--- src/rtl/hid_evt_pkg.sv ---
// Shared definitions for the gamepad event path: event type codes, direction
// bit positions inside the logical state word, default axis thresholds and
// small priority helpers used by the scanner and the auto-repeat logic.
package hid_evt_pkg;

  localparam logic [1:0] EVT_PRESS   = 2'b01;
  localparam logic [1:0] EVT_RELEASE = 2'b10;
  localparam logic [1:0] EVT_REPEAT  = 2'b11;

  localparam int DIR_LEFT  = 0;
  localparam int DIR_RIGHT = 1;
  localparam int DIR_UP    = 2;
  localparam int DIR_DOWN  = 3;

  localparam logic [7:0] AXIS_LO_DEFAULT = 8'h40;
  localparam logic [7:0] AXIS_HI_DEFAULT = 8'hC0;

  // Index of the lowest set bit; 0 when nothing is set.
  function automatic logic [3:0] lowest_set16(input logic [15:0] v);
    lowest_set16 = 4'd0;
    for (int i = 15; i >= 0; i--) begin
      if (v[i]) lowest_set16 = 4'(i);
    end
  endfunction

  function automatic logic [1:0] lowest_set4(input logic [3:0] v);
    lowest_set4 = 2'd0;
    for (int i = 3; i >= 0; i--) begin
      if (v[i]) lowest_set4 = 2'(i);
    end
  endfunction

endpackage

--- src/rtl/hid_evt_fifo.sv ---
// Synchronous event FIFO with a registered head word.
// Ports:
//   clk, rst_n        clock, async active-low reset
//   push, push_data   write request and data; accepted when room=1
//   room              a push this cycle will be accepted (a pop frees a slot)
//   pop               consumer ready; takes head when head_valid=1
//   head, head_valid  registered head word (holds last value while empty)
//   level             current occupancy
module hid_evt_fifo #(
  parameter int WIDTH = 6,
  parameter int DEPTH = 8
) (
  input  logic                       clk,
  input  logic                       rst_n,
  input  logic                       push,
  input  logic [WIDTH-1:0]           push_data,
  output logic                       room,
  input  logic                       pop,
  output logic [WIDTH-1:0]           head,
  output logic                       head_valid,
  output logic [$clog2(DEPTH):0]     level
);

  localparam int AW = $clog2(DEPTH);

  logic [WIDTH-1:0] mem [DEPTH];
  logic [AW-1:0]    wr_ptr, rd_ptr, rd_ptr_nxt;
  logic [AW:0]      count, count_nxt;
  logic             pop_fire, push_fire;

  assign head_valid = (count != '0);
  assign pop_fire   = pop && head_valid;
  assign room       = (count != (AW+1)'(DEPTH)) || pop_fire;
  assign push_fire  = push && room;
  assign rd_ptr_nxt = pop_fire ? rd_ptr + 1'b1 : rd_ptr;
  assign count_nxt  = count + (AW+1)'(push_fire) - (AW+1)'(pop_fire);
  assign level      = count;

  always_ff @(posedge clk or negedge rst_n) begin
    if (!rst_n) begin
      wr_ptr <= '0;
      rd_ptr <= '0;
      count  <= '0;
      head   <= '0;
    end else begin
      if (push_fire) wr_ptr <= wr_ptr + 1'b1;
      rd_ptr <= rd_ptr_nxt;
      count  <= count_nxt;
      // The word being written becomes the head when it lands on the next
      // read slot (empty FIFO, or a single entry popped this cycle).
      if (push_fire && (rd_ptr_nxt == wr_ptr)) head <= push_data;
      else if (count_nxt != '0)                head <= mem[rd_ptr_nxt];
    end
  end

  always_ff @(posedge clk) begin
    if (push_fire) mem[wr_ptr] <= push_data;
  end

endmodule

--- src/rtl/hid_gamepad_events.sv ---
// Converts HID reports into a 16-bit logical button/direction state and a
// stream of press / release / auto-repeat events, buffered in a small FIFO.
// Ports:
//   clk_i, rstn_i                 clock, async active-low reset
//   i_report, i_report_valid      raw report word and its one-cycle strobe
//   o_evt_data, o_evt_valid       FIFO head {type[1:0], index[3:0]} and valid
//   i_evt_ready                   consumer takes the head when valid && ready
//   o_state                       logical state already reported as events
//   o_fifo_level                  FIFO occupancy
//   o_overflow                    sticky: a repeat event had to be dropped
module hid_gamepad_events
  import hid_evt_pkg::*;
#(
  parameter int         C_report_bytes  = 8,
  parameter int         C_axis_x_byte   = 3,
  parameter int         C_axis_y_byte   = 4,
  parameter int         C_btn_byte0     = 5,
  parameter int         C_btn_byte1     = 6,
  parameter logic [7:0] C_axis_lo       = AXIS_LO_DEFAULT,
  parameter logic [7:0] C_axis_hi       = AXIS_HI_DEFAULT,
  parameter int         C_tick_div      = 6000,
  parameter int         C_repeat_delay  = 400,
  parameter int         C_repeat_period = 100,
  parameter int         C_fifo_depth    = 8
) (
  input  logic                            clk_i,
  input  logic                            rstn_i,
  input  logic [C_report_bytes*8-1:0]     i_report,
  input  logic                            i_report_valid,
  output logic [5:0]                      o_evt_data,
  output logic                            o_evt_valid,
  input  logic                            i_evt_ready,
  output logic [15:0]                     o_state,
  output logic [$clog2(C_fifo_depth):0]   o_fifo_level,
  output logic                            o_overflow
);

  localparam int TW        = $clog2(C_tick_div);
  localparam int C_rep_max = (C_repeat_delay > C_repeat_period) ? C_repeat_delay : C_repeat_period;
  localparam int RW        = $clog2(C_rep_max + 1);

  // Reset asserts asynchronously, releases on a clock edge.
  logic [1:0] rst_sync;
  logic       rst_n;

  always_ff @(posedge clk_i or negedge rstn_i) begin
    if (!rstn_i) rst_sync <= 2'b00;
    else         rst_sync <= {rst_sync[0], 1'b1};
  end
  assign rst_n = rst_sync[1];

  logic [7:0]  ax_x, ax_y, btn1;
  logic [3:0]  btn0_hi;
  logic [15:0] decoded;
  logic        unused_report;

  assign ax_x          = i_report[C_axis_x_byte*8 +: 8];
  assign ax_y          = i_report[C_axis_y_byte*8 +: 8];
  assign btn0_hi       = i_report[C_btn_byte0*8+4 +: 4];
  assign btn1          = i_report[C_btn_byte1*8 +: 8];
  assign unused_report = ^i_report;

  always_comb begin
    decoded            = '0;
    decoded[DIR_LEFT]  = (ax_x < C_axis_lo);
    decoded[DIR_RIGHT] = (ax_x > C_axis_hi);
    decoded[DIR_UP]    = (ax_y < C_axis_lo);
    decoded[DIR_DOWN]  = (ax_y > C_axis_hi);
    decoded[7:4]       = btn0_hi;
    decoded[15:8]      = btn1;
  end

  logic [15:0]   target, cur, diff;
  logic [3:0]    scan_idx;
  logic          scan_wr, fifo_room, push;
  logic [5:0]    push_data;
  logic [TW-1:0] tick_cnt;
  logic          tick;
  logic [1:0]    src, src_q;
  logic          src_any, src_any_q, src_change;
  logic [RW-1:0] rep_timer;
  logic          rep_pend, rep_req, rep_want, rep_slot, rep_wr, rep_drop;

  assign diff     = target ^ cur;
  assign scan_idx = lowest_set16(diff);
  assign scan_wr  = (diff != '0) && fifo_room;

  assign tick = (tick_cnt == TW'(C_tick_div - 1));

  assign src        = lowest_set4(cur[3:0]);
  assign src_any    = |cur[3:0];
  assign src_change = ({src_any, src} != {src_any_q, src_q});

  // A pending repeat belongs to the current source; a source change voids it.
  assign rep_req  = !src_change && src_any && tick && (rep_timer == RW'(1));
  assign rep_want = (rep_pend || rep_req) && !src_change;
  assign rep_slot = rep_want && (diff == '0);
  assign rep_wr   = rep_slot && fifo_room;
  assign rep_drop = rep_slot && !fifo_room;

  assign push      = scan_wr || rep_wr;
  assign push_data = (diff != '0) ? {(cur[scan_idx] ? EVT_RELEASE : EVT_PRESS), scan_idx}
                                  : {EVT_REPEAT, 2'b00, src};

  always_ff @(posedge clk_i or negedge rst_n) begin
    if (!rst_n) begin
      target     <= '0;
      cur        <= '0;
      tick_cnt   <= '0;
      src_q      <= '0;
      src_any_q  <= 1'b0;
      rep_timer  <= RW'(C_repeat_delay);
      rep_pend   <= 1'b0;
      o_overflow <= 1'b0;
    end else begin
      if (i_report_valid) target <= decoded;
      if (scan_wr) cur[scan_idx] <= ~cur[scan_idx];
      tick_cnt  <= tick ? '0 : tick_cnt + 1'b1;
      src_q     <= src;
      src_any_q <= src_any;
      if (src_change) begin
        rep_timer <= RW'(C_repeat_delay);
        rep_pend  <= 1'b0;
      end else begin
        if (src_any && tick) begin
          rep_timer <= (rep_timer == RW'(1)) ? RW'(C_repeat_period) : rep_timer - 1'b1;
        end
        // Only one repeat can wait behind the scanner.
        rep_pend <= rep_want && (diff != '0);
      end
      if (rep_drop) o_overflow <= 1'b1;
    end
  end

  assign o_state = cur;

  hid_evt_fifo #(
    .WIDTH (6),
    .DEPTH (C_fifo_depth)
  ) u_fifo (
    .clk        (clk_i),
    .rst_n      (rst_n),
    .push       (push),
    .push_data  (push_data),
    .room       (fifo_room),
    .pop        (i_evt_ready),
    .head       (o_evt_data),
    .head_valid (o_evt_valid),
    .level      (o_fifo_level)
  );

endmodule

--- config.mk ---
export PLATFORM = asap7
export DESIGN_NAME = hid_gamepad_events
export DESIGN_NICKNAME = d
export VERILOG_FILES = /design/src/rtl/hid_evt_pkg.sv /design/src/rtl/hid_evt_fifo.sv /design/src/rtl/hid_gamepad_events.sv
export SDC_FILE = /design/constraint.sdc
export NUM_CORES = 1
export LEC_CHECK = 0
export BUFFER_PORTS_ARGS = -buffer_cell BUFx3_ASAP7_75t_R
export CORE_MARGIN = 1
export CORE_UTILIZATION = 60
export CORNER = BC
export CTS_BUF_LIST = BUFx8_ASAP7_75t_R
export DETAILED_ROUTE_END_ITERATION = 10
export PLACE_DENSITY = 0.93
export REMOVE_ABC_BUFFERS = 1
export SLEW_MARGIN = 20
export SYNTH_ARGS = -nofsm -noshare
export SYNTH_HDL_FRONTEND = slang
export SYNTH_HIERARCHICAL = 1
export SYNTH_MINIMUM_KEEP_SIZE = 0
export SYNTH_SLANG_ARGS = --single-unit
--- constraint.sdc ---
# times in ps, capacitances in fF
create_clock -name clk_i -period 1280 [get_ports clk_i]
set_input_delay 128 -clock clk_i [delete_from_list [all_inputs] [get_ports clk_i]]
set_output_delay 128 -clock clk_i [all_outputs]
set_load 1 [all_outputs]
* Yosys cells after proc, flatten, opt, wreduce, memory -nomap -nowiden
Memory sizes are Yosys's and may differ from the RTL's. A register that Yosys moved wholly into a read port is not among the register bits.
Index checks and enable logic that the tools add are counted.
** Cells by class
- Magnitude comparators :: 6
- Multiplexer cells :: 35
- Bitwise operators :: 2
- Add/subtract/negate cells :: 6
- Eq/ne operators :: 5
- Reductions and logical operators :: 27
** Operators with widths (count)
- $mux 4 :: 16
- $mux 9 :: 3
- $bwmux 16 :: 1
- $gt 8x8->1 const B :: 2
- $logic_not 16->1 :: 1
- $lt 8x7->1 const B :: 2
- $reduce_bool 16->1 :: 1
- $xor 16x16->16 :: 1
- $logic_and 1x1->1 :: 14
- $add 13x1->13 const B :: 1
- $eq 13x13->1 const B :: 1
- $mux 13 :: 1
- $mux 2 :: 5
- $eq 9x1->1 const B :: 1
- $sub 9x1->9 const B :: 1
- $reduce_bool 4->1 :: 2
- $add 3x1->3 const B :: 2
- $mux 6 :: 1
- $lt 4x5->1 const B :: 1
- $mux 1 :: 5
- $add 4x1->4 :: 1
- $bmux 1 s4 :: 1
- $demux 1 s4 :: 1
- $ge 4x1->1 const B :: 1
- 10 further kinds :: 15
** Storage, ports and cells
- Memories kept :: 1
- Input bits :: 68
- Output and inout bits :: 28
- Word-level logic and storage cells :: 94
- Register bits :: 71
- Bits in writable memories :: 48
** Memories
- u_fifo.mem :: words 8, width 6, rd ports 1, clocked after memory_dff 1, wr ports 1, line hid_evt_fifo.sv:26 : logic [WIDTH-1:0] mem [DEPTH];

* Longest topological paths before layout
- Word-level depth :: 22
- Depth in mapped cells :: 17
- Depth with buffers taken out :: 16

* By module
The synthesis kept the hierarchy.
** By module, submodules not included
- hid_gamepad_events :: sequential area each 23.124 um^2, times used 1, cells an instance 358, area each 52.561 um^2
- hid_evt_fifo :: sequential area each 20.062 um^2, times used 1, cells an instance 394, area each 52.401 um^2

* Least setup slack after synthesis
Ideal clock, no wire load.
- Path kind :: register -> register
- From :: register tick_cnt[8]
- To :: register u_fifo.head[0] (read register of u_fifo.mem)
- Data arrival time :: 420.2 ps
- Period minus slack after synthesis :: 435.0 ps
- Cell stages (with the launch flop) :: 18
- Buffers on the path :: 1
- Path slack :: 845.0 ps
- Data required time :: 1265.3 ps
- Cell sequence :: DFFASRHQNx1 OR4x1 OR4x1 OR3x1 NOR2x2 AO21x1 AND2x2 OA21x2 INVx1 AND2x2 FAx1 XNOR2x2 XNOR2x2 OR2x2 AO211x2 BUFx2 OA31x2 OA31x2
** Between the ends
- Word-level cells in the longest chain between the ends :: 13
- Elaborated cells on any way between the ends :: 14
** Ends and longest elaborated chain
- start, declared :: line hid_gamepad_events.sv:77 : logic [TW-1:0] tick_cnt;
- start signal, assigned :: line hid_gamepad_events.sv:118 : tick_cnt <= tick ? '0 : tick_cnt + 1'b1;
- $eq 13x13->1 :: line hid_gamepad_events.sv:88 : assign tick = (tick_cnt == TW'(C_tick_div - 1));
- $logic_and 1x1->1 (2 in a row) :: line hid_gamepad_events.sv:95 : assign rep_req = !src_change && src_any && tick && (rep_timer == RW'(1));
- $logic_or 1x1->1 :: line hid_gamepad_events.sv:96 : assign rep_want = (rep_pend || rep_req) && !src_change;
- $logic_and 1x1->1 :: line hid_gamepad_events.sv:96
- $logic_and 1x1->1 :: line hid_gamepad_events.sv:97 : assign rep_slot = rep_want && (diff == '0);
- $logic_and 1x1->1 :: line hid_gamepad_events.sv:98 : assign rep_wr = rep_slot && fifo_room;
- $logic_or 1x1->1 :: line hid_gamepad_events.sv:101 : assign push = scan_wr || rep_wr;
- named net push :: line hid_gamepad_events.sv:75 : logic scan_wr, fifo_room, push;
- $logic_and 1x1->1 :: line hid_evt_fifo.sv:34 : assign push_fire = push && room;
- $add 4x1->4 :: line hid_evt_fifo.sv:36 : assign count_nxt = count + (AW+1)'(push_fire) - (AW+1)'(pop_fire);
- $sub 4x1->4 :: line hid_evt_fifo.sv:36
- named net u_fifo.count_nxt[2] :: line hid_evt_fifo.sv:28 : logic [AW:0] count, count_nxt;
- $reduce_bool 4->1 :: line hid_evt_fifo.sv:52 : else if (count_nxt != '0) head <= mem[rd_ptr_nxt];
- $reduce_bool 2->1 (no source line)
- end, declared :: line hid_evt_fifo.sv:19 : output logic [WIDTH-1:0] head,
The timed path passes the listed nets, and every way through them passes these cells.
A chain may end at the register's enable or synchronous reset.

* Final worst setup path
- From :: register tick_cnt[8]
- To :: register u_fifo.head[4] (read register of u_fifo.mem)
Same word-level chain as after synthesis.

==> reports/qor.yml <==
grt_max_degree: 51
vias_per_cell: 7.10
grt_pass1_wl_um: 3010
drv_cap: 0
placed_area_um2: 112
die_area_um2: 232
holdWs_ps: 29.9
root_buffer: "BUFx8"
vias: 6896
die_w_um: 15.2
io_pins: 96
yosys_warnings: 33
r2r-end: "u_fifo/head[4]"
cts_hold_buf: 0
place_inst: 939
grt_remaining_overflow: 0
cts_made_buffers: 17
synthTopCellsByArea: "DFFASRHQNx1 28%, DFFHQNx1 13%, AO21x1 6.8%"
ant_nets: 0
r2r_start: "tick_cnt[8]"
instances_no_fill: 971
gp_congestion: 0.554
maxSlewViolCount: 0
gr-usage-m3_pct: 21.0
synthArstFlopShare_pct: 61.6
crit_slowest_cell: "DFFASRHQNx1"
coreArea_um2: 171
chipHeight_um: 15.2
cts_tree: "built"
m2_usage_pct: 22.0
finalSetupViolCount: 0
synth.most_common_cell: "AO21x1"
drc: 0
required_ps: 1312
report.power.total_mw: 0.875
num_rows: 48
path_max_fanout: 12
critical_path_class: "reg2reg"
hold_viol_final: 0
min_from: "rst_sync[0]"
synth_seq_area_share_pct: 41.1
tightestPinTransition_ps: 176
cts.repair.resized: 0
port_buffers: 59
wl_per_cell_um: 1.89
clockBufferDepth: 2
diodes: 0
holdPathEnd: "rst_sync[1]"
cp.arrival_ps: 495
dp_hpwl_um: 1300
ys.flop_type: "DFFASRHQNx1"
layout_setup_ws_ps: 817
start_util_pct: 61.5
final_core_util_pct: 68.3
rr_worst_depth: 16
busiest_layer: "M2"
ys_types: 48
gr-usage-all-layers_pct: 10.0
final.period_utilization_pct: 36.2
whs_path_depth: 1
synthTopCellsByCount: "81 x AO21x1, 78 x INVx1, 77 x DFFASRHQNx1, 67 x NOR2x1, 48 x DFFHQNx1"
synth_area_um2: 105
m4_usage_pct: 3.47
crit_path_start_kind: "flop"
nets: 931
area_delta_synth_final_pct: 11.1
drive_gt1_share_pct: 28.5
dr.pass1.iters: 4
fin_tns_setup_ps: 0
finalClockSkew_ps: 3.17
cts_sinks: 125
finalInstanceArea_um2: 117
fmaxAchievable_ghz: 2.16
power_leakage_nw: 64.9
pre_cts_ws_ps: 826
path_buf_inv: 1
cp.depth: 16
relSlewSlack_pct: 45.0
grt_pass1_vias: 6451
htreeDepth: 4
rsz0062_at_grt: "false"
cp_top_family: "simple AND/OR/NAND/NOR gates"
hp-class: "reg2reg"
drt_iter0_markers: 178
synth_cells: 752
worstSkewPairLatency_ps: 47
rrSetupSlack_ps: 817
routed_wl_um: 1830
path_clk_slew_ps: 11
crit_path_end_kind: "flop"
ys_ff_latch: 125
min_period_ps: 463
yosysTopAreaCell: "DFFASRHQNx1"
syn_avg_cell_area_um2: 0.140
cts_setup_buffers: 0
p_per_area_mw_per_mm2: 7500
status: "completed"
cp_cell_sequence: "OR4x1 > OR4x1 > OR3x1 > NOR2x2 > AO21x1 > AND2x2 > OA21x2 > INVx1 > AND2x2 > FAx1 > XNOR2x2 > XNOR2x2 > OR2x2 > AO211x2 > OA31x2 > OA31x2"
synth_top_area_share_pct: 27.8
ir_drop_mv: 2.30
slowest_delay_ps: 54
==> power breakdown <==
| group | leakage, nW | switching (mW) | total, mW | internal (mW) |
|---|---|---|---|---|
| registers | 16.2 | 0.0499 | 0.261 | 0.211 |
| logic | 45.3 | 0.246 | 0.484 | 0.239 |
| clock network | 3.45 | 0.0565 | 0.130 | 0.0732 |
==> registers in the layout, summed over array words and instances (netlist names), 4 cells and up <==
register,cells
o_state,16
u_fifo/mem,48
target,16
u_fifo/head,6
rep_timer,9
u_fifo/level,4
tick_cnt,13
==> logic make-up (layout without fill, tap and decap cells) <==
logic type / after synthesis / in the layout / share of synthesized area (%)
AND/OR/NAND/NOR: 252 / 252 / 22.6
other: 2 / 78 / 0.0833
adder cells (fa/ha/maj): 1 / 1 / 0.194
flip-flops: 125 / 125 / 41.1
AO/OA/AOI/OAI: 204 / 204 / 22.2
buffers and inverters: 125 / 172 / 7.17
XOR/XNOR: 43 / 43 / 6.60
==> layout make-up <==
class | count | area (um2)
Tap cell | 96 | 2.80
Sequential cell | 125 | 43.2
Timing Repair Buffer | 60 | 5.25
Multi-Input combinational cell | 500 | 54.2
Fill cell | 765 | 54.1
Clock inverter | 12 | 0.714
Clock buffer | 20 | 3.50
Tie cell | 78 | 3.41
Inverter | 80 | 3.60
==> per-layer routing <==
metal / wire [um] / vias up / part of all wire, %
M1: - / 2685 / -
M2: 651 / 3763 / 36
M3: 955 / 407 / 52
M4: 197 / 41 / 11
M5: 28 / 0 / 1.5
M6: 0 / 0 / 0
M7: 0 / - / 0
==> worst max path at each step <==
| stage | from | endpoint | slack (ps) |
|---|---|---|---|
| finish | tick_cnt[8] | u_fifo/head[4] | 817 |
| global route | tick_cnt[8] | u_fifo/head[4] | 809 |
| CTS | tick_cnt[8] | u_fifo/head[4] | 822 |
| detailed placement | tick_cnt[8] | u_fifo/head[4] | 826 |
| global placement | tick_cnt[8] | u_fifo/head[4] | 829 |
| floorplan | tick_cnt[8] | u_fifo/head[4] | 855 |
==> worst reg2reg max path: cells and delay by family (launching register included) <==
family	cells	stage delay, ps
buffers and inverters	1	20
adder cells (fa/ha/maj)	1	19
AO/OA/AOI/OAI	5	129
flip-flops	1	54
XOR/XNOR	2	51
AND/OR/NAND/NOR	7	176
==> placed cells by master (no fill, tap or decap), types with 38 or more instances in the layout <==
cell,n
TIEHIx1,78
OA21x2,38
BUFx3,60
INVx1,80
NAND2x1,41
DFFHQNx1,48
DFFASRHQNx1,77
NOR2x1,67
OR3x1,39
AO21x1,81
(Power assumes the default switching activity.)
